[src/rtl/stopwatch_pkg.sv]
// Shared types and constants for the tick-driven BCD stopwatch.
// Digit limits, state encoding and the BCD step helper.
package stopwatch_pkg;

  typedef enum logic [1:0] {
    ST_IDLE  = 2'd0,
    ST_RUN   = 2'd1,
    ST_PAUSE = 2'd2,
    ST_FULL  = 2'd3
  } state_t;

  localparam logic [3:0] TENTHS_MAX   = 4'd9;
  localparam logic [3:0] SEC_ONES_MAX = 4'd9;
  localparam logic [3:0] SEC_TENS_MAX = 4'd5;

  // Value a digit takes after an optional increment, wrapping at lim.
  function automatic logic [3:0] bcd_next(
    input logic [3:0] d,
    input logic       inc,
    input logic [3:0] lim
  );
    if (!inc) begin
      return d;
    end
    return (d == lim) ? 4'd0 : d + 4'd1;
  endfunction

endpackage

[src/rtl/bcd_digit_counter.sv]
// One BCD digit of the stopwatch cascade.
// Wraps to 0 after LIMIT; carry is combinational so the chain settles in one cycle.
module bcd_digit_counter
  import stopwatch_pkg::*;
#(
  parameter logic [3:0] LIMIT = 4'd9
) (
  input  logic       clk,
  input  logic       rst,
  input  logic       clr,
  input  logic       inc,
  output logic [3:0] digit,
  output logic       carry
);

  assign carry = inc && (digit == LIMIT);

  // Digit register: cleared by reset or clear, else steps on inc.
  always_ff @(posedge clk) begin
    if (rst || clr) begin
      digit <= 4'd0;
    end else begin
      digit <= bcd_next(digit, inc, LIMIT);
    end
  end

endmodule

[src/rtl/tick_stopwatch_bcd.sv]
// M:SS.t stopwatch fed by a 100 ms tick, with run/pause/full control.
// Optional lap capture registers exist only when STOPWATCH_LAP_EN is defined.
module tick_stopwatch_bcd
  import stopwatch_pkg::*;
#(
  parameter int MAX_MINUTES = 9
) (
  input  logic       clk,
  input  logic       rst,
  input  logic       tick,
  input  logic       start_stop,
  input  logic       clear,
`ifdef STOPWATCH_LAP_EN
  input  logic       lap,
  output logic [3:0] lap_tenths,
  output logic [3:0] lap_sec_ones,
  output logic [3:0] lap_sec_tens,
  output logic [3:0] lap_minutes,
  output logic       lap_valid,
`endif
  output logic       running,
  output logic       full,
  output logic [3:0] tenths,
  output logic [3:0] sec_ones,
  output logic [3:0] sec_tens,
  output logic [3:0] minutes
);

  localparam logic [3:0] MIN_MAX = 4'(MAX_MINUTES);

  state_t state;

  logic at_max;
  logic cnt_en;
  logic c_tenths;
  logic c_ones;
  logic c_tens;
  logic min_carry_unused;

  // Count is pinned at MAX:59.9; a tick there saturates instead of wrapping.
  assign at_max = (minutes  == MIN_MAX)
               && (sec_tens == SEC_TENS_MAX)
               && (sec_ones == SEC_ONES_MAX)
               && (tenths   == TENTHS_MAX);

  assign cnt_en = tick
               && (state == ST_RUN)
               && !at_max
               && !clear;

  bcd_digit_counter #(.LIMIT(TENTHS_MAX)) u_tenths (
    .clk   (clk),
    .rst   (rst),
    .clr   (clear),
    .inc   (cnt_en),
    .digit (tenths),
    .carry (c_tenths)
  );

  bcd_digit_counter #(.LIMIT(SEC_ONES_MAX)) u_ones (
    .clk   (clk),
    .rst   (rst),
    .clr   (clear),
    .inc   (c_tenths),
    .digit (sec_ones),
    .carry (c_ones)
  );

  bcd_digit_counter #(.LIMIT(SEC_TENS_MAX)) u_tens (
    .clk   (clk),
    .rst   (rst),
    .clr   (clear),
    .inc   (c_ones),
    .digit (sec_tens),
    .carry (c_tens)
  );

  // Never fires: saturation stops the cascade before minutes can wrap.
  bcd_digit_counter #(.LIMIT(MIN_MAX)) u_min (
    .clk   (clk),
    .rst   (rst),
    .clr   (clear),
    .inc   (c_tens),
    .digit (minutes),
    .carry (min_carry_unused)
  );

  // Control FSM with registered running/full flags.
  always_ff @(posedge clk) begin
    if (rst || clear) begin
      state   <= ST_IDLE;
      running <= 1'b0;
      full    <= 1'b0;
    end else begin
      unique case (state)
        ST_IDLE: begin
          if (start_stop) begin
            state   <= ST_RUN;
            running <= 1'b1;
          end
        end
        ST_RUN: begin
          if (start_stop) begin
            state   <= ST_PAUSE;
            running <= 1'b0;
          end else if (tick && at_max) begin
            state   <= ST_FULL;
            running <= 1'b0;
            full    <= 1'b1;
          end
        end
        ST_PAUSE: begin
          if (start_stop) begin
            state   <= ST_RUN;
            running <= 1'b1;
          end
        end
        ST_FULL: begin
          state <= ST_FULL;
        end
        default: begin
          state   <= ST_IDLE;
          running <= 1'b0;
          full    <= 1'b0;
        end
      endcase
    end
  end

`ifdef STOPWATCH_LAP_EN
  logic [3:0] nx_tenths;
  logic [3:0] nx_ones;
  logic [3:0] nx_tens;
  logic [3:0] nx_min;
  logic       lap_ok;

  // Lap sees the digits as they will be after this edge.
  assign nx_tenths = bcd_next(tenths,   cnt_en,   TENTHS_MAX);
  assign nx_ones   = bcd_next(sec_ones, c_tenths, SEC_ONES_MAX);
  assign nx_tens   = bcd_next(sec_tens, c_ones,   SEC_TENS_MAX);
  assign nx_min    = bcd_next(minutes,  c_tens,   MIN_MAX);

  assign lap_ok = lap
               && ((state == ST_RUN) || (state == ST_PAUSE));

  // Lap snapshot registers.
  always_ff @(posedge clk) begin
    if (rst || clear) begin
      lap_tenths   <= 4'd0;
      lap_sec_ones <= 4'd0;
      lap_sec_tens <= 4'd0;
      lap_minutes  <= 4'd0;
      lap_valid    <= 1'b0;
    end else if (lap_ok) begin
      lap_tenths   <= nx_tenths;
      lap_sec_ones <= nx_ones;
      lap_sec_tens <= nx_tens;
      lap_minutes  <= nx_min;
      lap_valid    <= 1'b1;
    end
  end
`endif

endmodule

[config.mk]
export PLATFORM = ihp-sg13g2
export DESIGN_NAME = tick_stopwatch_bcd
export DESIGN_NICKNAME = d
export VERILOG_FILES = /design/src/rtl/stopwatch_pkg.sv /design/src/rtl/bcd_digit_counter.sv /design/src/rtl/tick_stopwatch_bcd.sv
export SDC_FILE = /design/constraint.sdc
export NUM_CORES = 1
export LEC_CHECK = 0
export ABC_CLOCK_PERIOD_IN_PS = 3100
export BUFFER_PORTS_ARGS = -buffer_cell sg13g2_buf_2
export CORE_MARGIN = 17
export CORE_UTILIZATION = 42
export CTS_CLUSTER_DIAMETER = 40
export CTS_CLUSTER_SIZE = 4
export DETAILED_ROUTE_END_ITERATION = 8
export GPL_ROUTABILITY_DRIVEN = 1
export GPL_TIMING_DRIVEN = 1
export PLACE_DENSITY = 0.64
export SLEW_MARGIN = 20
export SYNTH_ARGS = -nofsm -noshare
export SYNTH_HDL_FRONTEND = slang
export SYNTH_SLANG_ARGS = --single-unit
[constraint.sdc]
create_clock -name clk -period 3.1 [get_ports clk]
set_input_delay 0.62 -clock clk [delete_from_list [all_inputs] [get_ports clk]]
set_output_delay 0.62 -clock clk [all_outputs]
set_load 0.01 [all_outputs]
==> impl_results.md, run 1 <==
* Most common cell after layout, fill and taps aside: buf_2
* Final setup viols at 0
* Share of layout cells above drive strength 1 at 19.1%
* Slowest cell on crit path: and4_1
* Hold WC Path Type: register to register
* # DRC at 0
* Die area at 0.0108 mm^2
* Sequential share of the synthesized area at 47.5%
* Htree depth at 2
* Setup TNS Final at 0 ns
* Net Sw Frac at 13.6%
* Core ar. at 0.00474 mm^2
* Max VDD drop at 1.65 mV
* Register Area at 980 um^2
* Power share of the clock group at 23.9%
* First-pass GRT wire length at 5730 um
* Vias per cell at 5.45
* Routed length on Metal2 at 1900 um
* Final core utilization at 51.5%
* CP Capture Point: u_ones.digit[1]
* CTS buffer count at 5
* Min Tclk post-route at 1.48 ns
* Sw power at 65.1 uW
* Largest net degree at the start of global routing at 9
* Multi-input combinational cell area at 0.00100 mm^2
* Global route overflow at 0
* R2R setup slack at 1.83 ns
* N_taps at 0
* CTS sink cnt at 20
* Routed vias at 942
* Final Worst Setup Slack at 1.62 ns
* WL Metal3 at 1500 um
* Layout Skew at 0.00246 ns
* Setup CP Type: primary input to register
* Vias in the first global route at 961
* Post-place setup slack at 1.45 ns
* Slew Limit Fails at 0
* Fmax at 677 MHz
* PwrDens at 196 mW/mm^2
* GRT Resource Usage Total at 4.90%
* Io pins at 23
* Max-fanout violation count at 0
* Post-DP HPWL at 2690 um
* Worst r2r src: u_tenths.digit[0]
* Top Family by Delay on Critical Path: simple AND/OR/NAND/NOR gates
* Post-Route WL at 3420 um
* Sequential share of power at 73.3%
* Slew of the pin with the lowest slew margin at 0.329 ns
* Internal power at 414 uW
* Nets at 180
* CP arrival at 1.54 ns
* Commonest cells after routing, fill and taps aside: buf_2 (22), dfrbpq_1 (20), tiehi (20)
* WL Metal4 at 21 um
* Max-slew headroom at 86.9%
* Worst r2r path cells at 6
* Fin crit share at 47.7%
* Worst Path Required at 3.16 ns
* Mapped Area at 0.00206 mm^2
* Clk pin slew, worst setup/hold paths at 0.04 ns
* CTS Root Cell: buf_4
* Yosys reg bits at 20
* ANT cells at 0
* Crit-path max FO at 6
* Crit path launch: tick
* CP bufs+invs at 2
* Warnings from Yosys at 1
* Iter 0 DRT Violations at 35
* RSZ-0062 raised after global routing: false
* WP depth at 7
* Initial antenna violation count at 0
* CTS max path bufs at 2
* Critical Path Source Type: primary input
* Pleak at 0.148 uW
* Synth Instances at 129
* Post-CTS setup buffer count at 0
* Cells along the critical path: buf_2 > nor2b_1 > and4_1 > buf_1 > nand2_1 > or3_1 > a21oi_1
* Hold-fix buffers, CTS at 0
* Width of the chip at 104 um
* Status: complete, no violations
* Mean cell area of the mapped netlist at 16.0 um^2
* # fillers at 298
* CTS tree: done
* P&R area growth vs syn at 18.4%
* Vert. Die Dim at 104 um
* Count of cell types in the netlist at 29
* Initial core utilization at 43.5%
* Router iterations before antenna repair at 4
* Largest stage delay, worst path at 0.24 ns
* Post-CTS Resized at 0
* Fin. Hold Viols at 0
* DRT antenna net count at 0
* GPL Wtd Cong at 0.465
* Row Count at 18
* Skew-Pair Late Insertion Delay at 0.19 ns
* Combinational power share at 2.8%
* Crit path capture type: register
* I/O Buffers at 22
* Max cap viols at 0
* WL/cell at 19.7 um
* RR Endpoint: u_ones.digit[1]
[worst min-delay path, stage by stage, from the launching register on]
cell and delay (ns):
dfrbpq_1 0.18, inv_1 0.03, a21oi_1 0.05
[worst min path at each step]
stage	startpoint	to	slack, ns	cells past startpoint
2_1_floorplan	full	full	0.29	2
3_3_place_gp	full	full	0.28	2
3_5_place_dp	full	full	0.29	2
4_1_cts	full	full	0.31	2
5_1_grt	full	full	0.33	2
6_report	full	full	0.30	2
[power groups by stage]
| stage | registers [uW] | clock network, uW | logic [uW] |
|---|---|---|---|
| after detailed placement | 355 | 0 | 13.3 |
| after floorplan | 355 | 0 | 8.39 |
| after global routing | 351 | 131 | 15.4 |
| after CTS | 351 | 119 | 13.3 |
| final | 351 | 114 | 13.5 |
| after global placement | 355 | 0 | 13.0 |
[metal layers]
metal	part of all wire (%)	track usage, %
Metal4	0.61	0
Metal5	0	0
Metal2	56	12.7
Metal3	44	7.55
[synth_stat cells]
cell,number,area share [%]
xnor2_1,6,4.2
dfrbpq_1,20,48
o21ai_1,8,3.5
nand3b_1,2,1.2
nor2b_1,3,1.3
buf_1,3,1.1
nand2_1,10,3.5
nand2b_1,4,1.8
nor4_2,1,1.1
mux2_1,2,1.8
nor2_1,16,5.6
a21oi_1,6,2.6
nand3_1,5,2.2
nor2_2,1,0.53
and4_1,3,2.1
xor2_1,4,2.8
or3_1,1,0.62
nor2b_2,1,0.62
or2_1,3,1.3
nor3_2,1,0.79
nand4_1,6,3.2
inv_1,5,1.3
and2_2,2,1.1
and3_1,2,1.2
tiehi,1,0.35
nor4_1,2,1.1
and2_1,7,3.1
buf_8,1,1.1
nor3_1,3,1.3
[metrics by stage]
step	instances	power [uW]	cell area [um^2]	hold WS, ns
5_1_grt	173	498	2440	0.333
4_1_cts	173	484	2440	0.307
2_1_floorplan	148	364	2200	0.295
3_3_place_gp	168	368	2370	0.283
3_5_place_dp	168	369	2370	0.295
6_report	173	479	2440	0.300
[state kept, by name, indices dropped and copies added (netlist names)]
| name | count |
|---|---|
| full | 1 |
| u_tenths.digit | 4 |
| u_ones.digit | 4 |
| u_tens.digit | 4 |
| state | 2 |
| running | 1 |
| u_min.digit | 4 |
[layout make-up]
cell class,count,area share (%)
repair buffers,24,8.77
clock buffers,5,2.97
multi-input cells,99,41.0
inverters,5,1.12
tie cells,20,5.95
flip-flops and latches,20,40.1
[logic make-up after synthesis]
logic type | after synthesis | synth area share, %
multiplexers | 2 | 1.76
AND/OR/NAND/NOR | 73 | 33.6
AO/OA/AOI/OAI | 14 | 6.16
flip-flops | 20 | 47.5
XOR/XNOR | 10 | 7.04
other | 1 | 0.352
buffers and inverters | 9 | 3.52
Note: power is estimated with default switching activity, not from simulation.
==> run 2: changes to the inputs <==
--- a/config.mk
+++ b/config.mk
@@ -5,7 +5,7 @@
 export SDC_FILE = /design/constraint.sdc
 export NUM_CORES = 1
 export LEC_CHECK = 0
-export ABC_CLOCK_PERIOD_IN_PS = 3100
+export ABC_CLOCK_PERIOD_IN_PS = 1480
 export BUFFER_PORTS_ARGS = -buffer_cell sg13g2_buf_2
 export CORE_MARGIN = 17
 export CORE_UTILIZATION = 42
==> constraint.sdc (replaced) <==
create_clock -name clk -period 1.48 [get_ports clk]
set_input_delay 0.296 -clock clk [delete_from_list [all_inputs] [get_ports clk]]
set_output_delay 0.296 -clock clk [all_outputs]
set_load 0.01 [all_outputs]
==> run 2 against run 1 <==
Effect of this change:
- final area increased by 0.30%
- sequential power is 110% higher
- cell count up 0.58%
- clock power up 110%
- largest cell class unchanged
==> impl_results.md, run 2 (synthesis gave the netlist of run 1 again) <==
* RSZ-0062 raised after global routing: false (unchanged)
* RR Endpoint: u_min.digit[3] (was u_ones.digit[1])
* Nets at 181 (was 180)
* Worst r2r src: u_tenths.digit[0] (unchanged)
* Initial core utilization at 43.5% (unchanged)
* GPL Wtd Cong at 0.472 (was 0.465)
* Clk pin slew, worst setup/hold paths at 0.04 ns (about the same)
* Setup TNS Final at 0 ns (unchanged)
* Fmax at 793 MHz
* Setup CP Type: register to register (was primary input to register)
* Final setup viols at 0 (unchanged)
* Global route overflow at 0 (unchanged)
* Hold-fix buffers, CTS at 0 (unchanged)
* Vias per cell at 5.55 (was 5.45)
* Internal power at 867 uW (was 414 uW)
* Layout Skew at 0.00515 ns (was 0.00246 ns)
* Overall Power at 1010 uW (was 479 uW)
* Hold WC Path Type: primary input to register (was register to register)
* CTS max path bufs at 2 (unchanged)
* Vert. Die Dim at 104 um (unchanged)
* Power share of the clock group at 24.3% (was 23.9%)
* Sw power at 142 uW (was 65.1 uW)
* Worst r2r path cells at 6 (unchanged)
* Combinational power share at 2.8% (about the same)
* CTS sink cnt at 20 (unchanged)
* Max-slew headroom at 85.9% (was 86.9%)
* Core ar. at 0.00474 mm^2 (unchanged)
* Crit-path max FO at 7 (was 6)
* P&R area growth vs syn at 18.8% (was 18.4%)
* CP Capture Point: u_min.digit[3] (was u_ones.digit[1])
* GRT Resource Usage Total at 5.13% (was 4.90%)
* Row Count at 18 (unchanged)
* CTS buffer count at 5 (unchanged)
* Min Tclk post-route at 1.26 ns
* # fillers at 287 (was 298)
* I/O Buffers at 22 (unchanged)
* WL Metal3 at 1580 um (was 1500 um)
* DRT antenna net count at 0 (unchanged)
* Post-CTS setup buffer count at 0 (unchanged)
* Fin crit share at 85.3%
* Pleak at 0.150 uW (was 0.148 uW)
* # DRC at 0 (unchanged)
* Htree depth at 2 (unchanged)
* CTS Root Cell: buf_4 (unchanged)
* Fin. Hold Viols at 0 (unchanged)
* Status: complete, no violations (unchanged)
* Max cap viols at 0 (unchanged)
* Sequential share of power at 72.9% (was 73.3%)
* Post-CTS Resized at 0 (unchanged)
* Crit path capture type: register (unchanged)
* Die area at 0.0108 mm^2 (unchanged)
* Router iterations before antenna repair at 4 (unchanged)
* Worst Path Required at 1.55 ns (was 3.16 ns)
* Iter 0 DRT Violations at 47 (was 35)
* Vias in the first global route at 994 (was 961)
* Most common cell after layout, fill and taps aside: buf_2 (unchanged)
* Worst hold start: start_stop (was full)
* N_taps at 0 (unchanged)
* Slew Limit Fails at 0 (unchanged)
* Commonest cells after routing, fill and taps aside: buf_2 (22), dfrbpq_1 (20), tiehi (20) (unchanged)
* Final Worst Setup Slack at 0.218 ns (was 1.62 ns)
* First-pass GRT wire length at 5960 um (was 5730 um)
* Max-fanout violation count at 0 (unchanged)
* Skew-Pair Late Insertion Delay at 0.19 ns (about the same)
* PwrDens at 412 mW/mm^2 (was 196 mW/mm^2)
* Width of the chip at 104 um (unchanged)
* Crit path launch: u_tenths.digit[0] (was tick)
* WL/cell at 20.1 um (was 19.7 um)
* Io pins at 23 (unchanged)
* WL Metal4 at 62 um (was 21 um)
* Critical Path Source Type: register (was primary input)
* Post-DP HPWL at 2800 um (was 2690 um)
* Slew of the pin with the lowest slew margin at 0.354 ns (was 0.329 ns)
* ANT cells at 0 (unchanged)
* CTS tree: done (unchanged)
* Max VDD drop at 13.3 mV (was 1.65 mV)
* CP arrival at 1.33 ns (was 1.54 ns)
* Routed length on Metal2 at 1860 um (was 1900 um)
* R2R setup slack at 0.22 ns (was 1.83 ns)
* Largest net degree at the start of global routing at 9 (unchanged)
* Share of layout cells above drive strength 1 at 19.0% (was 19.1%)
* Net Sw Frac at 14.0% (was 13.6%)
* Post-place setup slack at 0.143 ns (was 1.45 ns)
* Routed vias at 966 (was 942)
* Post-Route WL at 3500 um (was 3420 um)
* Initial antenna violation count at 0 (unchanged)
* Final core utilization at 51.7% (was 51.5%)
run 2: worst min-delay path by stage:
stage / endpoint / slack (ns) / cells after the start
final: state[0] / 0.29 / 2
after detailed placement: full / 0.30 / 2
after global placement: full / 0.29 / 2
after CTS: state[0] / 0.28 / 2
after global routing: state[0] / 0.28 / 2
after floorplan: full / 0.29 / 2
run 2: final cells by class:
type	count	area, um^2	share of cell area [%]
tie cells	20	145	5.93
flip-flops and latches	20	980	40.0
multi-input cells	99	1000	40.9
inverters	5	27.2	1.11
clock buffers	5	72.6	2.97
repair buffers	25	221	9.04
run 2: power groups by stage:
stage	logic [uW]	registers [uW]	clock network, uW
floorplan	17.6	744	0
global placement	28.1	744	0
detailed placement	28.0	745	0
CTS	28.2	735	256
global route	32.9	735	283
finish	28.5	736	245
run 2: through the flow:
step                hold WS, ns  instances  area, um^2
finish                    0.287        174        2450
global route              0.283        174        2450
CTS                       0.280        174        2450
detailed placement        0.301        169        2380
global placement          0.286        169        2380
floorplan                 0.295        148        2200
run 2: worst max-delay path: stages, from the launching register on:
cell	delay [ns]
dfrbpq_1	0.24
nor2b_1	0.18
and4_1	0.27
buf_1	0.14
nand4_1	0.13
xor2_1	0.12
nor2_1	0.06
run 2: per-layer routing:
metal	part of all wire [%]	GRT usage (%)
Metal2	53	12.9
Metal5	0	0
Metal4	1.8	0
Metal3	45	8.19
==> run 3: changes to the inputs <==
--- a/config.mk
+++ b/config.mk
@@ -18,4 +18,5 @@
 export SLEW_MARGIN = 20
 export SYNTH_ARGS = -nofsm -noshare
 export SYNTH_HDL_FRONTEND = slang
+export SYNTH_HIERARCHICAL = 1
 export SYNTH_SLANG_ARGS = --single-unit
==> run 3 against run 2 <==
Effect of this change:
- the flow now finishes with violations (negative setup slack)
- first-iteration DRC count increased by 28%
- routed wire length increased by 17%
- critical path depth increased by 8
- worst setup slack got worse by 0.31 ns
- global-route usage increased by 0.62 points
- final area increased by 17%
- synthesized area decreased by 1.3%
==> impl_results.md, run 3 <==
* RR Endpoint: u_min/digit[3] (was u_min.digit[3])
* N_taps at 0 (unchanged)
* Width of the chip at 104 um (about the same)
* Status: finished with violations (was complete, no violations)
* ANT cells at 0 (unchanged)
* Pleak at 0.109 uW (was 0.150 uW)
* Routed length on Metal2 at 2410 um (was 1860 um)
* Hold slack final at 0.278 ns (was 0.287 ns)
* Routed vias at 1089 (was 966)
* # fillers at 240 (was 287)
* Combinational power share at 4.3% (was 2.8%)
* Max cap viols at 0 (unchanged)
* Hold Path End: state[0] (unchanged)
* Core ar. at 0.00444 mm^2 (was 0.00474 mm^2)
* Most common cell after layout, fill and taps aside: buf_1 (was buf_2)
* Initial core utilization at 45.8% (was 43.5%)
* Worst hold start: start_stop (unchanged)
* Max-slew headroom at 91.8% (was 85.9%)
* Row Count at 17 (was 18)
* CTS max path bufs at 2 (unchanged)
* R2R setup slack at -0.09 ns (was 0.22 ns)
* Mapped Area at 0.00203 mm^2 (was 0.00206 mm^2)
* Worst r2r src: state[0] (was u_tenths.digit[0])
* CTS buffer count at 5 (unchanged)
* Net Sw Frac at 15.2% (was 14.0%)
* Fmax at 636 MHz (was 793 MHz)
* Iter 0 DRT Violations at 60 (was 47)
* Largest net degree at the start of global routing at 9 (unchanged)
* RSZ-0062 raised after global routing: true (was false)
* Post-place setup slack at -0.231 ns (was 0.143 ns)
* Global route overflow at 0 (unchanged)
* Multi-input combinational cell area at 0.00107 mm^2 (was 0.00100 mm^2)
* Post-DP HPWL at 3100 um (was 2800 um)
* WHS Path Cells at 2 (unchanged)
* Sw power at 150 uW (was 142 uW)
* Register Area at 989 um^2 (was 980 um^2)
* Worst Path Required at 1.56 ns (was 1.55 ns)
* CTS sink cnt at 20 (unchanged)
* WL Metal3 at 1590 um (was 1580 um)
* Crit path launch: state[0] (was u_tenths.digit[0])
* CTS Root Cell: buf_2 (was buf_4)
* First-pass GRT wire length at 6700 um (was 5960 um)
* I/O Buffers at 22 (unchanged)
* Io pins at 23 (unchanged)
* Clk pin slew, worst setup/hold paths at 0.06 ns (was 0.04 ns)
* Final setup viols at 6 (was 0)
* Fin crit share at 106% (was 85.3%)
* PwrDens at 343 mW/mm^2 (was 412 mW/mm^2)
* Max-fanout violation count at 0 (unchanged)
* Internal power at 834 uW (was 867 uW)
* Share of layout cells above drive strength 1 at 26.6% (was 19.0%)
* Warnings from Yosys at 7 (was 1)
* CTS tree: done (unchanged)
* Synth Instances at 121 (was 129)
* Mean cell area of the mapped netlist at 16.8 um^2 (was 16.0 um^2)
* # DRC at 0 (unchanged)
* Layout Skew at 0.00512 ns (was 0.00515 ns)
* Die area at 0.0107 mm^2 (was 0.0108 mm^2)
* Hold WC Path Type: primary input to register (unchanged)
* Crit path capture type: register (unchanged)
* Skew-Pair Late Insertion Delay at 0.20 ns (was 0.19 ns)
* Setup CP Type: register to register (unchanged)
* WL/cell at 18.7 um (was 20.1 um)
* Initial antenna violation count at 0 (unchanged)
* GPL Wtd Cong at 0.470 (was 0.472)
* Vert. Die Dim at 104 um (about the same)
* Fin. Hold Viols at 0 (unchanged)
* Critical Path Source Type: register (unchanged)
* Htree depth at 2 (unchanged)
* Router iterations before antenna repair at 4 (unchanged)
* P&R area growth vs syn at 40.8% (was 18.8%)
* Final core utilization at 64.5% (was 51.7%)
* Post-Route WL at 4090 um (was 3500 um)
* Violated checks: negative setup slack
* Commonest cells after routing, fill and taps aside: buf_1 (53), buf_2 (29), tiehi (20) (was buf_2 (22), dfrbpq_1 (20), tiehi (20))
* DRT antenna net count at 0 (unchanged)
* Sequential share of power at 74.3% (was 72.9%)
* Slew of the pin with the lowest slew margin at 0.205 ns (was 0.354 ns)
* Final Worst Setup Slack at -0.0916 ns (was 0.218 ns)
* Crit-path max FO at 4 (was 7)
* Slew Limit Fails at 0 (unchanged)
* CP arrival at 1.65 ns (was 1.33 ns)
* Min Tclk post-route at 1.57 ns (was 1.26 ns)
* Vias in the first global route at 1168 (was 994)
* Nets at 222 (was 181)
* Max VDD drop at 3.17 mV (was 13.3 mV)
* Vias per cell at 5.00 (was 5.55)
* WL Metal4 at 84 um (was 62 um)
* Worst r2r path cells at 14 (was 6)
* GRT Resource Usage Total at 5.75% (was 5.13%)
* Power share of the clock group at 21.5% (was 24.3%)
## run 3: worst max-delay path, stage by stage (launching register included)
cell and delay [ns]:
dfrbpq_2 0.20, nor2b_2 0.10, and2_1 0.10, nand2b_1 0.07, nor2_2 0.07, nand2_2 0.06
nor3_2 0.10, nand2_2 0.07, nor3_2 0.09, nand2_2 0.07, nor4_2 0.15, nand2_2 0.11
o21ai_1 0.11, a22oi_1 0.08, nor3_2 0.07
## run 3: stage by stage
stage | power, uW | cell area [um^2] | std cells | setup TNS (ns)
4_1_cts | 986 | 2850 | 219 | -0.320
2_1_floorplan | 757 | 2170 | 136 | -1.34
3_5_place_dp | 778 | 2630 | 193 | -1.03
5_1_grt | 1020 | 2860 | 218 | -1.15
3_3_place_gp | 777 | 2630 | 193 | -0.737
6_report | 983 | 2860 | 218 | -0.336
## run 3: repair_timing
item,in CTS,in global routing
setup buffers,18,2
pin swaps,10,3
resized for setup,7,2
hold buffers,0,0
endpoints found under the setup margin,6,9
## run 3: area by class of cell
cell class	count	area share (%)
clock buffer	8	2.34
multi-input combinational	93	37.2
tie	20	5.07
sequential	20	34.5
inverter	3	0.570
timing repair buffer	74	20.3
## run 3: how the worst max path moves through the flow
stage / to / slack, ns / cells past startpoint
6_report: u_min/digit[3] / -0.09 / 14
5_1_grt: u_min/digit[3] / -0.21 / 14
4_1_cts: u_min/digit[3] / -0.09 / 14
3_5_place_dp: u_min/digit[1] / -0.23 / 14
3_3_place_gp: u_min/digit[3] / -0.18 / 14
2_1_floorplan: u_min/digit[3] / -0.33 / 14
## run 3: per-layer routing
metal   global-route usage (%)  vias up  share of wire [%]
Metal3                    8.25       16                 39
Metal1                       -      606                  -
Metal2                    15.4      467                 59
Metal4                   0.317        0                2.1
Metal5                       0        -                  0
## run 3: power groups by stage
stage / combinational, uW / sequential [uW] / clock, uW
final: 41.8 / 730 / 211
after CTS: 38.8 / 730 / 218
after global routing: 47.6 / 727 / 246
after detailed placement: 34.2 / 744 / 0
after global placement: 33.3 / 744 / 0
after floorplan: 12.2 / 744 / 0
